==> src/rtl/pong_match_controller_if.sv <==
// Signal bundle between the Pong match controller and its game/display environment.
// The slave modport is the controller's view; the master modport is the environment's view.
interface pong_match_controller_if #(
    parameter int COORD_W = 6,
    parameter int SCORE_W = 4
);
    logic               frame_tick;
    logic               start;
    logic [COORD_W-1:0] ball_x;
    logic [COORD_W-1:0] ball_y;
    logic [COORD_W-1:0] p1_paddle_y;
    logic [COORD_W-1:0] p2_paddle_y;
    logic               ball_run;
    logic               ball_center;
    logic               serve_dir;
    logic [SCORE_W-1:0] p1_score;
    logic [SCORE_W-1:0] p2_score;
    logic [1:0]         winner;
    logic               point_pulse;
    logic [2:0]         state_out;

    modport slave (
        input  frame_tick, start, ball_x, ball_y, p1_paddle_y, p2_paddle_y,
        output ball_run, ball_center, serve_dir, p1_score, p2_score, winner,
               point_pulse, state_out
    );

    modport master (
        output frame_tick, start, ball_x, ball_y, p1_paddle_y, p2_paddle_y,
        input  ball_run, ball_center, serve_dir, p1_score, p2_score, winner,
               point_pulse, state_out
    );
endinterface

==> src/rtl/pong_match_controller.sv <==
// Match-level Pong controller: serve countdown, miss detection against both paddles,
// score keeping to a limit, winner latch and game-over hold.
module pong_match_controller #(
    parameter int COORD_W       = 6,
    parameter int GAME_WIDTH    = 40,
    parameter int PADDLE_HEIGHT = 6,
    parameter int SCORE_LIMIT   = 9,
    parameter int SCORE_W       = 4,
    parameter int SERVE_FRAMES  = 60,
    parameter int POINT_FRAMES  = 30
) (
    input  logic                    clock,
    input  logic                    reset_n,
    pong_match_controller_if.slave  bus
);

    typedef enum logic [2:0] {
        S_IDLE      = 3'd0,
        S_SERVE     = 3'd1,
        S_RUNNING   = 3'd2,
        S_POINT     = 3'd3,
        S_GAME_OVER = 3'd4
    } state_e;

    localparam int CNT_MAX = (SERVE_FRAMES > POINT_FRAMES) ? SERVE_FRAMES : POINT_FRAMES;
    localparam int CNT_W   = $clog2(CNT_MAX + 1);

    localparam logic [CNT_W-1:0]   SERVE_LAST = CNT_W'(SERVE_FRAMES - 1);
    localparam logic [CNT_W-1:0]   POINT_LAST = CNT_W'(POINT_FRAMES - 1);
    localparam logic [COORD_W-1:0] P2_COL     = COORD_W'(GAME_WIDTH - 1);
    localparam logic [COORD_W:0]   PAD_SPAN   = (COORD_W + 1)'(PADDLE_HEIGHT - 1);
    localparam logic [SCORE_W-1:0] LIMIT      = SCORE_W'(SCORE_LIMIT);

    state_e             state_q, state_d;
    logic [CNT_W-1:0]   cnt_q, cnt_d;
    logic [SCORE_W-1:0] p1_score_q, p1_score_d;
    logic [SCORE_W-1:0] p2_score_q, p2_score_d;
    logic [1:0]         winner_q, winner_d;
    logic               serve_dir_q, serve_dir_d;
    logic               point_pulse_q, point_pulse_d;
    logic               ball_run_q, ball_center_q;
    logic               start_q;

    logic               start_edge;
    logic [COORD_W:0]   ball_y_w, p1_top_w, p2_top_w;
    logic               p1_miss, p2_miss;

    assign start_edge = bus.start & ~start_q;

    // Paddle bottom is computed one bit wider so a paddle near the last row cannot wrap.
    assign ball_y_w = {1'b0, bus.ball_y};
    assign p1_top_w = {1'b0, bus.p1_paddle_y};
    assign p2_top_w = {1'b0, bus.p2_paddle_y};

    assign p1_miss = bus.frame_tick && (bus.ball_x == '0) &&
                     ((ball_y_w < p1_top_w) || (ball_y_w > p1_top_w + PAD_SPAN));
    assign p2_miss = bus.frame_tick && (bus.ball_x == P2_COL) &&
                     ((ball_y_w < p2_top_w) || (ball_y_w > p2_top_w + PAD_SPAN));

    always_comb begin
        // NOTE: every next-state value is defaulted first so no path can infer a latch.
        state_d       = state_q;
        cnt_d         = cnt_q;
        p1_score_d    = p1_score_q;
        p2_score_d    = p2_score_q;
        winner_d      = winner_q;
        serve_dir_d   = serve_dir_q;
        point_pulse_d = 1'b0;

        case (state_q)
            S_IDLE: begin
                if (start_edge) begin
                    state_d = S_SERVE;
                    cnt_d   = '0;
                end
            end
            S_SERVE: begin
                if (bus.frame_tick) begin
                    if (cnt_q == SERVE_LAST) begin
                        state_d = S_RUNNING;
                        cnt_d   = '0;
                    end else begin
                        cnt_d = cnt_q + 1'b1;
                    end
                end
            end
            S_RUNNING: begin
                // A point is served toward the player who just lost it.
                if (p1_miss) begin
                    p2_score_d    = p2_score_q + 1'b1;
                    serve_dir_d   = 1'b0;
                    point_pulse_d = 1'b1;
                    state_d       = S_POINT;
                    cnt_d         = '0;
                end else if (p2_miss) begin
                    p1_score_d    = p1_score_q + 1'b1;
                    serve_dir_d   = 1'b1;
                    point_pulse_d = 1'b1;
                    state_d       = S_POINT;
                    cnt_d         = '0;
                end
            end
            S_POINT: begin
                if (p1_score_q == LIMIT) begin
                    winner_d = 2'b01;
                    state_d  = S_GAME_OVER;
                end else if (p2_score_q == LIMIT) begin
                    winner_d = 2'b10;
                    state_d  = S_GAME_OVER;
                end else if (bus.frame_tick) begin
                    if (cnt_q == POINT_LAST) begin
                        state_d = S_SERVE;
                        cnt_d   = '0;
                    end else begin
                        cnt_d = cnt_q + 1'b1;
                    end
                end
            end
            S_GAME_OVER: begin
                if (start_edge) begin
                    p1_score_d  = '0;
                    p2_score_d  = '0;
                    winner_d    = 2'b00;
                    serve_dir_d = 1'b1;
                    state_d     = S_SERVE;
                    cnt_d       = '0;
                end
            end
            default: state_d = S_IDLE;
        endcase
    end

    // NOTE: sequential state uses non-blocking assignments so all registers update together.
    always_ff @(posedge clock) begin
        if (!reset_n) begin
            state_q       <= S_IDLE;
            cnt_q         <= '0;
            p1_score_q    <= '0;
            p2_score_q    <= '0;
            winner_q      <= 2'b00;
            serve_dir_q   <= 1'b1;
            point_pulse_q <= 1'b0;
            ball_run_q    <= 1'b0;
            ball_center_q <= 1'b1;
            start_q       <= 1'b0;
        end else begin
            state_q       <= state_d;
            cnt_q         <= cnt_d;
            p1_score_q    <= p1_score_d;
            p2_score_q    <= p2_score_d;
            winner_q      <= winner_d;
            serve_dir_q   <= serve_dir_d;
            point_pulse_q <= point_pulse_d;
            ball_run_q    <= (state_d == S_RUNNING);
            ball_center_q <= (state_d != S_RUNNING);
            start_q       <= bus.start;
        end
    end

    assign bus.state_out   = state_q;
    assign bus.ball_run    = ball_run_q;
    assign bus.ball_center = ball_center_q;
    assign bus.serve_dir   = serve_dir_q;
    assign bus.p1_score    = p1_score_q;
    assign bus.p2_score    = p2_score_q;
    assign bus.winner      = winner_q;
    assign bus.point_pulse = point_pulse_q;

endmodule
==> src/flat_wrapper.sv <==
// flat-port wrapper written by rule: the top's interface ports become plain ports
module pong_match_controller_flat 
#(
    parameter int COORD_W       = 6,
    parameter int GAME_WIDTH    = 40,
    parameter int PADDLE_HEIGHT = 6,
    parameter int SCORE_LIMIT   = 9,
    parameter int SCORE_W       = 4,
    parameter int SERVE_FRAMES  = 60,
    parameter int POINT_FRAMES  = 30
)
  (clock, reset_n, bus_frame_tick, bus_start, bus_ball_x, bus_ball_y, bus_p1_paddle_y, bus_p2_paddle_y, bus_ball_run, bus_ball_center, bus_serve_dir, bus_p1_score, bus_p2_score, bus_winner, bus_point_pulse, bus_state_out);
  pong_match_controller_if #(.COORD_W(COORD_W), .SCORE_W(SCORE_W)) bus_i ();
  input  logic clock;
  input  logic reset_n;
  input wire logic [$bits(bus_i.frame_tick)-1:0] bus_frame_tick;
  input wire logic [$bits(bus_i.start)-1:0] bus_start;
  input wire logic [$bits(bus_i.ball_x)-1:0] bus_ball_x;
  input wire logic [$bits(bus_i.ball_y)-1:0] bus_ball_y;
  input wire logic [$bits(bus_i.p1_paddle_y)-1:0] bus_p1_paddle_y;
  input wire logic [$bits(bus_i.p2_paddle_y)-1:0] bus_p2_paddle_y;
  output wire logic [$bits(bus_i.ball_run)-1:0] bus_ball_run;
  output wire logic [$bits(bus_i.ball_center)-1:0] bus_ball_center;
  output wire logic [$bits(bus_i.serve_dir)-1:0] bus_serve_dir;
  output wire logic [$bits(bus_i.p1_score)-1:0] bus_p1_score;
  output wire logic [$bits(bus_i.p2_score)-1:0] bus_p2_score;
  output wire logic [$bits(bus_i.winner)-1:0] bus_winner;
  output wire logic [$bits(bus_i.point_pulse)-1:0] bus_point_pulse;
  output wire logic [$bits(bus_i.state_out)-1:0] bus_state_out;
  assign bus_i.frame_tick = bus_frame_tick;
  assign bus_i.start = bus_start;
  assign bus_i.ball_x = bus_ball_x;
  assign bus_i.ball_y = bus_ball_y;
  assign bus_i.p1_paddle_y = bus_p1_paddle_y;
  assign bus_i.p2_paddle_y = bus_p2_paddle_y;
  assign bus_ball_run = bus_i.ball_run;
  assign bus_ball_center = bus_i.ball_center;
  assign bus_serve_dir = bus_i.serve_dir;
  assign bus_p1_score = bus_i.p1_score;
  assign bus_p2_score = bus_i.p2_score;
  assign bus_winner = bus_i.winner;
  assign bus_point_pulse = bus_i.point_pulse;
  assign bus_state_out = bus_i.state_out;
  pong_match_controller #(.COORD_W(COORD_W), .GAME_WIDTH(GAME_WIDTH), .PADDLE_HEIGHT(PADDLE_HEIGHT), .SCORE_LIMIT(SCORE_LIMIT), .SCORE_W(SCORE_W), .SERVE_FRAMES(SERVE_FRAMES), .POINT_FRAMES(POINT_FRAMES)) u_core (.clock(clock), .reset_n(reset_n), .bus(bus_i));
endmodule
==> config.mk <==
export PLATFORM = ihp-sg13g2
export DESIGN_NAME = pong_match_controller_flat
export DESIGN_NICKNAME = d
export VERILOG_FILES = /design/src/rtl/pong_match_controller_if.sv /design/src/rtl/pong_match_controller.sv /design/src/flat_wrapper.sv
export SDC_FILE = /design/constraint.sdc
export NUM_CORES = 1
export LEC_CHECK = 0
export BUFFER_PORTS_ARGS = -buffer_cell sg13g2_buf_2
export CAP_MARGIN = 20
export CORE_MARGIN = 24
export CORE_UTILIZATION = 55
export CTS_BUF_LIST = sg13g2_buf_8 sg13g2_buf_16
export DETAILED_ROUTE_END_ITERATION = 12
export PLACE_DENSITY_LB_ADDON = 0.08
export SLEW_MARGIN = 20
export SYNTH_ARGS = -nofsm -noshare
export SYNTH_HDL_FRONTEND = slang
export SYNTH_SLANG_ARGS = --single-unit
export TNS_END_PERCENT = 100
==> constraint.sdc <==
create_clock -name clock -period 1.9 [get_ports clock]
set_clock_uncertainty 0.05 [all_clocks]
set_input_delay 0.285 -clock clock [delete_from_list [all_inputs] [get_ports clock]]
set_output_delay 0.285 -clock clock [all_outputs]
set_load 0.1 [all_outputs]
# After elaboration in Yosys (flattened, before gate mapping)
# Cells that the tools add are included.
# Widths: inputs -> output; s select.
# word_totals
ff_bits,24
latch_bits,0
ramBits,0
rom_bits,0
inputBits,28
elab_cells,97
mem_count,0
# op_classes
add_sub_neg,5
mul,0
div,0
order_cmp,4
eq_ne,22
shift,0
mux,36
n_bitwise,2
reduce_logical,18
# op_table
operator,n
$mux 6,9
$mux 3,9
$pmux 6 s4,1
$mux 4,4
$pmux 4 s2,2
$add 6x3->7 const B,2
$gt 6x7->1,2
$eq 6x6->1 const B,2
$lt 6x6->1,2
$pmux 3 s4,1
$ne 2x2->1 const B,5
$eq 3x2->1 const B,3
$reduce_and 3->1,3
$add 4x1->4 const B,2
$eq 4x4->1 const B,2
$ne 2x1->1 const B,4
$reduce_and 7->1,1
$add 6x1->6 const B,1
$eq 6x5->1 const B,1
$logic_not 6->1,1
$mux 2,3
$ne 3x1->1 const B,2
$mux 1,5
$logic_and 1x1->1,4
14 further kinds,16

# Depth between registers and ports, before layout
# Gate-level depths: netlist of the first run.
# depth
depth_word,8
mapped_depth,10
mapped_depth_nobuf,7

# Worst setup path after synthesis of the first run
# OpenSTA, ideal clock, no wires.
# synth_timing
path_type,flip-flop to flip-flop
start,"reg u_core.state_q[1], in the netlist u_core.bus.state_out[1]"
end,"reg u_core.p1_score_q[3], in the netlist u_core.bus.p1_score[3]"
setup_time_ns,0.122
t_arrival_ns,1.382
setup_slack_ns,0.346
stages_incl_launch_ff,7
period_less_slack_ns,1.554
cell_sequence,dfrbpq_1 > inv_1 > nor2_1 > nand2_2 > nor2b_2 > nor4_1 > mux2_1
# synth_via
elab_chain_cells,3
word_cells_on_any_way,8
cone_classes,eq/ne: 5; mux: 1; reduce/logical: 2
# synth_lines
element,line_no,text
from (decl),pong_match_controller.sv:34,"state_e state_q, state_d;"
from (signal assigned),pong_match_controller.sv:147,state_q <= state_d;
$eq 3x2->1 / $eq 3x3->1 (equally long branches),pong_match_controller.sv:70,case (state_q)
"$ne 2x2->1 (no line), or another cell as far along",--,
$reduce_and 4->1 (no line),--,
to (signal assigned),pong_match_controller.sv:149,p1_score_q <= p1_score_d;
to (decl),pong_match_controller.sv:36,"logic [SCORE_W-1:0] p1_score_q, p1_score_d;"
# Several ways; a longest one is shown, not always the timed one.
# A chain may end at the register's enable or synchronous reset.

# Worst setup path after layout of the first run
# layout_timing
start,in bus_p1_paddle_y[1]
end,reg u_core.cnt_q[5]
# layout_via
elab_chain_cells,6
word_cells_on_any_way,9
cone_classes,add/sub: 1; order compare: 2; eq/ne: 1; mux: 2; reduce/logical: 3
# layout_lines
element,line_no,text
from (decl),flat_wrapper.sv:20,input wire logic [$bits(bus_i.p1_paddle_y)-1:0] bus_p1_paddle_y;
$add 6x3->7,pong_match_controller.sv:56,((ball_y_w < p1_top_w) || (ball_y_w > p1_top_w + PAD_SPAN));
$gt 6x7->1,pong_match_controller.sv:56,
$logic_or 1x1->1 (*),pong_match_controller.sv:56,
$logic_and 1x1->1 (*),pong_match_controller.sv:55,assign p1_miss = bus.frame_tick && (bus.ball_x == '0) &&
$ne 3x1->1 (no line) / $mux 6 (equally long branches),--,
$reduce_and 7->1 (no line) / $pmux 6 s4 (equally long branches),--,
to (signal assigned),pong_match_controller.sv:148,cnt_q <= cnt_d;
to (decl),pong_match_controller.sv:35,"logic [CNT_W-1:0] cnt_q, cnt_d;"
# Every way passes the cells marked *; elsewhere a longest branch is shown, timed or not.

==> results of run 1 <==
[power groups by stage]
stage	clock, mW	combinational, mW	sequential [mW]
6_report	0.308	0.175	0.692
5_1_grt	0.333	0.194	0.693
4_1_cts	0.315	0.173	0.693
3_5_place_dp	0	0.172	0.698
3_3_place_gp	0	0.169	0.698
2_1_floorplan	0	0.0992	0.714
[flip-flops by register name, indices dropped and copies added (netlist names)]
register,flops
u_core.bus.ball_center,1
u_core.bus.ball_run,1
u_core.bus.p1_score,4
u_core.bus.p2_score,4
u_core.bus.point_pulse,1
u_core.bus.serve_dir,1
u_core.bus.state_out,3
u_core.bus.winner,2
u_core.cnt_q,6
u_core.start_q,1
[per-layer routing]
layer	vias up	track usage	routed length, um
Metal1	1129	-	-
Metal2	884	0.159	4020
Metal3	51	0.0998	3260
Metal4	0	0	221
Metal5	-	0	0
[cells by family after synthesis]
kind of cell	Yosys count
flops	24
simple gates	135
xor+xnor	5
compound gates	76
buf+inv	30
other cells	1
mux	6
[synthesized netlist by cell type (10+ instances only)]
cell      number  area share
nor3_1        12       0.030
a21o_1        10       0.035
dfrbpq_1      24        0.32
nand2b_1      20       0.050
and2_1        10       0.025
a221oi_1      16       0.064
o21ai_1       24       0.060
nor2b_1       12       0.030
a21oi_1       21       0.052
nand2_1       15       0.030
nor2_1        32       0.064
inv_1         20       0.030
[area by class of cell]
type,instances,share of cell area
Multi-Input combinational cell,222,0.519
Inverter,21,0.0270
Sequential cell,24,0.273
Timing Repair Buffer,56,0.113
Tie cell,24,0.0405
Clock buffer,5,0.0274
[worst register-to-register path: stages (launching register included)]
cell      delay (ns)
dfrbpq_1        0.22
inv_1           0.13
nand2_1         0.07
nor4_1          0.31
nand2b_1        0.19
o21ai_1         0.09
a21o_1          0.12
a21o_1          0.10
[how the worst max path moves through the flow]
| stage | startpoint | endpoint | slack (ns) | cells past startpoint |
|---|---|---|---|---|
| finish | bus_p1_paddle_y[1] | u_core.cnt_q[5]$_SDFFE_PN0P_ | 0.15 | 9 |
| global route | bus_p1_paddle_y[1] | u_core.cnt_q[2]$_SDFFE_PN0P_ | 0.02 | 9 |
| CTS | bus_p1_paddle_y[1] | u_core.cnt_q[5]$_SDFFE_PN0P_ | 0.21 | 9 |
| detailed placement | bus_p1_paddle_y[1] | u_core.cnt_q[5]$_SDFFE_PN0P_ | 0.06 | 9 |
| global placement | bus_p1_paddle_y[1] | u_core.cnt_q[4]$_SDFFE_PN0P_ | 0.07 | 9 |
| floorplan | u_core.bus.state_out[1]$_SDFF_PN0_ | u_core.bus.p1_score[3]$_SDFFE_PN0P_ | 0.35 | 6 |
==> flow_summary.json, run 1 <==
{
  "dieArea_um2": 16700,
  "seqCellArea_um2": 1180,
  "hpwlAfterDp_mm": 6.26,
  "setup_viol_count_final": 0,
  "utilization": 0.701,
  "drv_cap": 0,
  "die_y_um": 129,
  "crit_path_top_delay_cell": "a221oi_1",
  "synthXorXnorAreaFrac": 0.0200,
  "antenna_found_initial": 0,
  "path_delay_family": "compound AO/OA/AOI/OAI gates",
  "multiInputGateArea_um2": 2230,
  "synth_comb_area_leader": "simple AND/OR/NAND/NOR gates",
  "rsz0062_at_grt": "no",
  "r2r_setup_slack_ns": 0.50,
  "arrival_ns": 1.71,
  "period_share": 0.919,
  "final_common_cell": "buf_2",
  "taps": 0,
  "wl_per_cell_um": 21.3,
  "finalHoldViolCount": 0,
  "postCtsSetupBuffers": 0,
  "synth_compound_area_frac": 0.227,
  "min_path_type": "primary input to flip-flop",
  "slew_headroom": 0.825,
  "combPwrFrac": 0.149,
  "vias": 2064,
  "synth_mux_area_frac": 0.0300,
  "grt_use_total": 0.0631,
  "synth_warnings": 1,
  "p_int_mw": 0.945,
  "grt_pass1_wl_mm": 12.1,
  "crit_chain": "buf_2 > a21o_1 > a21oi_1 > o21ai_1 > nand3_1 > a221oi_1 > buf_1 > a21oi_1 > o21ai_1",
  "p_leak_nw": 131,
  "grt_overflow": 0,
  "rr_worst_depth": 7,
  "max_slew.worst_pin.slew_ns": 0.438,
  "r2r-end": "u_core.cnt_q[4]$_SDFFE_PN0P_",
  "cts_buffers": 5,
  "antenna_left": 0,
  "synth_cells": 277,
  "rows": 20,
  "vias_per_cell": 5.86,
  "avgSynthCellArea_um2": 13.1,
  "startpoint_type": "primary input",
  "tns_ns": 0,
  "clock_latency_ns": 0.14,
  "cts_hold_buf": 0,
  "synth_cell_types": 36,
  "path_class": "primary input to flip-flop",
  "routabilityCongestion": 0.481,
  "required_ns": 1.86,
  "ys_seq_elements": 24,
  "whs_ns": 0.262,
  "end_kind": "flip-flop",
  "fin_cells": 352,
  "stdcell_area_um2": 4300,
  "peakVddDrop_mv": 2.22,
  "grt_start_max_net_pins": 9,
  "fin_ws_ns": 0.154,
  "core_area_um2": 6130,
  "start_util": 0.592,
  "swShare": 0.196,
  "seqPwrFrac": 0.589,
  "ys_seq_area_frac": 0.324,
  "cp_num_buf_inv": 2,
  "cts_buffer_depth": 2,
  "drv_fanout": 0,
  "hold_path_depth": 2,
  "synth_area_um2": 3630,
  "cts_sinks": 24,
  "slew_violations": 0,
  "grt_pass1_vias": 2045,
  "port_buffers": 44,
  "power.total_mw": 1.18,
  "synth_ff_type": "dfrbpq_1",
  "drc": 0,
  "final_layout_size_suffix_gt1_frac": 0.159,
  "diodes": 0,
  "h-tree-depth": 2,
  "place_worst_setup_slack_ns": 0.0594,
  "die_width_um": 129,
  "cp_max_fo": 8,
  "clkSlewWorstSetupHoldPaths_ns": 0.03,
  "syn_to_final_growth_pct": 18.5,
  "crit_path_max_incr_delay_ns": 0.39,
  "drt_wl_total_mm": 7.51,
  "p_switching_mw": 0.230,
  "io_pins": 45,
  "drtIter0Drc": 75,
  "fmax_mhz": 573,
  "nets": 382,
  "placed_cell_area_um2": 4180,
  "status": "completed",
  "drt_first_pass_iters": 4,
  "hp-start": "bus_start",
  "cts-root-buf": "buf_8",
  "holdPathEnd": "u_core.start_q$_SDFF_PN0_",
  "layout_min_cycle_time_ns": 1.75,
  "power.clock.fraction": 0.262,
  "fill_cells": 332,
  "post_cts_resized": 0,
  "r2r_start": "u_core.bus.state_out[1]$_SDFF_PN0_",
  "synthSimpleGateAreaFrac": 0.337,
  "p_per_area_nw_per_um2": 273,
  "dpl.cell_count": 347,
  "layout_common_cells": "44 x buf_2, 32 x nor2_1, 24 x o21ai_1, 24 x dfrbpq_1, 24 x tiehi",
  "cts_tree": "built"
}
(Power assumes the default switching activity.)
==> inputs of run 2 (changes only) <==
ABC_AREA = 1   (was not set)
GPL_ROUTABILITY_DRIVEN = 0   (was not set)
==> flow_summary.json, run 2 <==
{
  "synth_cells": 303,
  "cts-root-buf": "buf_8",
  "multiInputGateArea_um2": 1980,
  "antenna_left": 0,
  "drt_first_pass_iters": 4,
  "clkSlewWorstSetupHoldPaths_ns": 0.03,
  "tns_ns": 0,
  "slew_violations": 0,
  "synth_warnings": 1,
  "cts_tree": "built",
  "synth_top_area_cell": "dfrbpq_1",
  "crit_path_top_delay_cell": "a221oi_1",
  "crit_chain": "nand2b_1 > nor3_1 > inv_1 > o21ai_1 > a221oi_1 > nand2_2 > nand2_1 > nor2b_1",
  "hp-start": "bus_start",
  "synth_ff_type": "dfrbpq_1",
  "cp_max_fo": 7,
  "p_leak_nw": 131,
  "drc": 0,
  "seqPwrFrac": 0.587,
  "grt_overflow": 0,
  "drv_cap": 0,
  "port_buffers": 44,
  "end_kind": "flip-flop",
  "status": "completed",
  "drt_wl_total_mm": 7.07,
  "startpoint_type": "flip-flop",
  "p_per_area_nw_per_um2": 292,
  "synth_cell_types": 26,
  "power.clock.fraction": 0.268,
  "antenna_found_initial": 0,
  "grt_pass1_vias": 1916,
  "fmax_mhz": 674,
  "required_ns": 1.87,
  "clock_latency_ns": 0.14,
  "cts_buffers": 5,
  "avgSynthCellArea_um2": 11.4,
  "path_delay_family": "compound AO/OA/AOI/OAI gates",
  "seqCellArea_um2": 1180,
  "io_pins": 45,
  "period_share": 0.781,
  "max_slew.worst_pin.slew_ns": 0.475,
  "fin_cells": 375,
  "p_int_mw": 0.965,
  "synth_top_cells_by_count": "79 x nand2_1, 50 x inv_1, 28 x nand3_1",
  "vias": 2008,
  "start_util": 0.576,
  "cp_num_buf_inv": 1,
  "yosysTopAreaCellShare": 0.341,
  "gr-usage-metal4": 0.000877,
  "use_metal3": 0.0946,
  "dpl.cell_count": 370,
  "grt_pass1_wl_mm": 11.1,
  "min_path_type": "primary input to flip-flop",
  "largest_reg_flops": 6,
  "core_area_um2": 5990,
  "grt_use_total": 0.0607,
  "cts_hold_buf": 0,
  "cts_sinks": 24,
  "slew_headroom": 0.811,
  "ys_seq_area_frac": 0.341,
  "ys_seq_elements": 24,
  "diodes": 0,
  "r2r_start": "u_core.bus.p1_score[1]$_SDFFE_PN0P_",
  "p_switching_mw": 0.240,
  "layout_min_cycle_time_ns": 1.48,
  "drtIter0Drc": 87,
  "dieArea_um2": 16200,
  "placed_cell_area_um2": 4020,
  "postCtsSetupBuffers": 0,
  "swShare": 0.199,
  "nets": 405,
  "arrival_ns": 1.45,
  "path_class": "flip-flop to flip-flop",
  "layout_common_cells": "79 x nand2_1, 50 x inv_1, 44 x buf_2, 28 x nand3_1, 27 x a21oi_1",
  "post_cts_resized": 0,
  "crit_path_max_incr_delay_ns": 0.42,
  "final_layout_size_suffix_gt1_frac": 0.173,
  "combPwrFrac": 0.145,
  "grt_start_max_net_pins": 9,
  "cts_buffer_depth": 2,
  "syn_to_final_growth_pct": 19.8,
  "synth_area_um2": 3450,
  "utilization": 0.690,
  "die_y_um": 127,
  "die_width_um": 127,
  "setup_viol_count_final": 0,
  "busiest_layer": "Metal2",
  "vias_per_cell": 5.35,
  "wl_per_cell_um": 18.8,
  "synth_area_leaders": "dfrbpq_1 34%, nand2_1 17%, inv_1 7.9%",
  "peakVddDrop_mv": 2.75,
  "rsz0062_at_grt": "no",
  "largest_register": "u_core.cnt_q",
  "globalRoutemetal2Util": 0.154,
  "h-tree-depth": 2,
  "fill_cells": 328,
  "drv_fanout": 0,
  "final_common_cell": "nand2_1",
  "taps": 0,
  "rows": 20,
  "hpwlAfterDp_mm": 5.97,
  "crit_start": "u_core.bus.p1_score[1]$_SDFFE_PN0P_",
  "yosysMostFrequentCell": "nand2_1",
  "finalHoldViolCount": 0,
  "stdcell_area_um2": 4130,
  "r2r_setup_slack_ns": 0.42
}
==> run 2: worst min-delay path, delay by kind of cell <==
family / cells / cell delay (ns)
buf+inv: 2 / 0.09
simple gates: 1 / 0.03
==> run 2: power groups by stage <==
stage	Sequential [mW]	Clock [mW]	Combinational, mW
global placement	0.714	0	0.168
global route	0.709	0.342	0.195
CTS	0.708	0.326	0.172
floorplan	0.717	0	0.116
finish	0.708	0.323	0.175
detailed placement	0.714	0	0.171
==> run 2: stage by stage <==
| step | hold slack (ns) | worst slack [ns] | total power [mW] |
|---|---|---|---|
| after global routing | 0.254 | 0.233 | 1.25 |
| after CTS | 0.248 | 0.435 | 1.21 |
| after floorplan | 0.291 | 0.392 | 0.833 |
| after detailed placement | 0.274 | 0.304 | 0.885 |
| final | 0.253 | 0.417 | 1.21 |
| after global placement | 0.268 | 0.336 | 0.881 |
==> run 2: layer usage <==
metal	wire length, um	part of all wire
Metal5	4	0.00057
Metal2	3730	0.53
Metal4	179	0.025
Metal3	3160	0.45
==> run 2: worst paths after layout <==
check / cells after the start / endpoint
worst max-delay path: 8 / u_core.cnt_q[5]$_SDFFE_PN0P_
worst min-delay path: 3 / u_core.start_q$_SDFF_PN0_
worst max register to register: 8 / u_core.cnt_q[5]$_SDFFE_PN0P_
worst min register to register: 2 / u_core.bus.p2_score[2]$_SDFFE_PN0P_
==> run 2: kinds of logic after synthesis <==
group | count (synthesis) | share of synthesized area
AND/OR/NAND/NOR | 171 | 0.415
buffers and inverters | 52 | 0.0836
AO/OA/AOI/OAI | 50 | 0.137
flip-flops | 24 | 0.341
XOR/XNOR | 5 | 0.0210
other | 1 | 0.00210
==> run 2: layout make-up <==
class,instances,share of cell area
Timing Repair Buffer,46,0.100
Sequential cell,24,0.284
Tie cell,24,0.0421
Inverter,50,0.0658
Clock buffer,5,0.0285
Multi-Input combinational cell,226,0.479
==> inputs of run 3 (changes only) <==
CORE_UTILIZATION = 51   (was 55)
clock period = 1.32 ns   (was 1.9 ns; I/O delays follow)
==> flow_summary.json, run 3 (same netlist as run 2, synthesis figures left out) <==
{
  "status": "complete, but fails checks",
  "violations": "negative setup slack",
  "final_layout_size_suffix_gt1_frac": 0.242,
  "arrival_ns": 1.33,
  "dpl.cell_count": 413,
  "fmax_mhz": 735,
  "hpwlAfterDp_mm": 6.19,
  "utilization": 0.730,
  "startpoint_type": "primary input",
  "crit_top_cell": "nand2_2",
  "grt_pass1_wl_mm": 11.8,
  "antenna_found_initial": 0,
  "path_class": "primary input to flip-flop",
  "drt_wl_total_mm": 7.94,
  "metal2Wirelength_mm": 4.46,
  "cts_sinks": 24,
  "port_buffers": 44,
  "fin_ws_ns": -0.0401,
  "crit_chain": "buf_16 > nand2_2 > nand2_2 > nand3_1 > nand2_1 > nor2b_2 > nor2b_2 > nand2_2 > nand2_2 > nand2_2 > nand2_2 > nand2_2 > nand2_2 > nand2_2 > nand2_1 > nor2b_1",
  "rows": 21,
  "dieArea_um2": 17000,
  "p_leak_nw": 135,
  "max_slew.worst_pin.slew_ns": 0.316,
  "h-tree-depth": 2,
  "p_per_area_nw_per_um2": 378,
  "start_util": 0.530,
  "cts_buffer_depth": 2,
  "peakVddDrop_mv": 4.62,
  "drt_first_pass_iters": 4,
  "die_width_um": 130,
  "drc": 0,
  "largest_register": "u_core.cnt_q",
  "cts_buffers": 5,
  "slew_violations": 0,
  "vias": 2205,
  "slew_headroom": 0.874,
  "fin_cells": 430,
  "wl_metal4_um": 367,
  "grt_overflow": 0,
  "layout_common_cells": "64 x nand2_1, 49 x inv_1, 49 x buf_1, 42 x buf_2, 28 x nand3_1",
  "cp_num_buf_inv": 1,
  "cts-root-buf": "buf_8",
  "place_worst_setup_slack_ns": -0.160,
  "multiInputGateArea_um2": 2060,
  "nets": 457,
  "cp_max_fo": 6,
  "required_ns": 1.29,
  "syn_to_final_growth_pct": 37.7,
  "drtIter0Drc": 78,
  "final_common_cell": "nand2_1",
  "fill_cells": 338,
  "clock_latency_ns": 0.14,
  "setup_viol_count_final": 11,
  "min_path_type": "primary input to flip-flop",
  "wl_per_cell_um": 18.5,
  "cts_tree": "built",
  "clkSlewWorstSetupHoldPaths_ns": 0.03,
  "vias_per_cell": 5.13,
  "period_share": 1.03,
  "die_y_um": 130,
  "layout_min_cycle_time_ns": 1.36,
  "drv_fanout": 0,
  "largest_reg_flops": 6,
  "antenna_left": 0,
  "core_area_um2": 6520,
  "path_delay_family": "simple AND/OR/NAND/NOR gates",
  "grt_start_max_net_pins": 9,
  "crit_path_top_delay_cell": "nand3_1",
  "io_pins": 45,
  "routed.top_layer": "Metal4",
  "finalHoldViolCount": 0,
  "placed_cell_area_um2": 4340,
  "end_kind": "flip-flop",
  "taps": 0,
  "stdcell_area_um2": 4750,
  "seqCellArea_um2": 1190,
  "diodes": 0,
  "rsz0062_at_grt": "yes",
  "wl_metal3_mm": 3.12,
  "grt_use_total": 0.0586,
  "grt_pass1_vias": 2075,
  "crit_path_max_incr_delay_ns": 0.16,
  "drv_cap": 0
}
[run 3: cell count changes in the layout (fill, tap and decap cells not counted), moves of 4 or more]
cell / delta
nand2_2: +15
dfrbpq_1: -9
buf_8: +4
nand2_1: -15
dfrbpq_2: +9
buf_1: +47
[run 3: final timing paths]
check / startpoint / to / slack, ns / cells after the start
setup / recovery: bus_p1_paddle_y[0] / u_core.cnt_q[2]$_SDFFE_PN0P_ / -0.04 / 16
hold / removal: bus_start / u_core.start_q$_SDFF_PN0_ / 0.17 / 3
setup reg to reg: u_core.bus.state_out[0]$_SDFF_PN0_ / u_core.cnt_q[2]$_SDFFE_PN0P_ / 0.09 / 6
hold reg to reg: u_core.bus.p1_score[3]$_SDFFE_PN0P_ / u_core.bus.p1_score[3]$_SDFFE_PN0P_ / 0.27 / 2
[run 3: tightest hold or removal path: stages]
cell	delay [ns]
buf_2	0.07
nand2_1	0.03
inv_1	0.02
[run 3: power breakdown]
part           switching [mW]  total, mW  internal (mW)
registers              0.0107       1.02           1.01
logic                   0.166      0.305          0.139
clock network           0.188      0.474          0.286
total                   0.365       1.80           1.43
[run 3: repair_timing]
item                                    CTS  global route
pin swaps                                 1            19
gates cloned                              0             0
gates resized for setup                   0            35
hold buffers                              0             0
endpoints found under the setup margin    6            19
setup buffers                             2             8
[run 3: metrics by stage]
step | power (mW) | setup TNS [ns] | hold slack (ns)
2_1_floorplan | 1.20 | 0 | 0.227
3_3_place_gp | 1.29 | -1.62 | 0.261
3_5_place_dp | 1.29 | -2.25 | 0.266
4_1_cts | 1.77 | 0 | 0.159
5_1_grt | 1.88 | -1.34 | 0.176
6_report | 1.80 | -0.267 | 0.167
[run 3: per-layer routing]
metal / up-vias / global-route usage
Metal5: - / 0
Metal2: 918 / 0.155
Metal4: 0 / 0
Metal3: 65 / 0.0873
Metal1: 1222 / -
[run 3: area by class of cell]
type	count	area share
flip-flops and latches	24	0.251
clock buffers	5	0.0248
tie cells	24	0.0366
clock inverters	3	0.00344
multi-input cells	226	0.434
inverters	50	0.0595
repair buffers	98	0.190
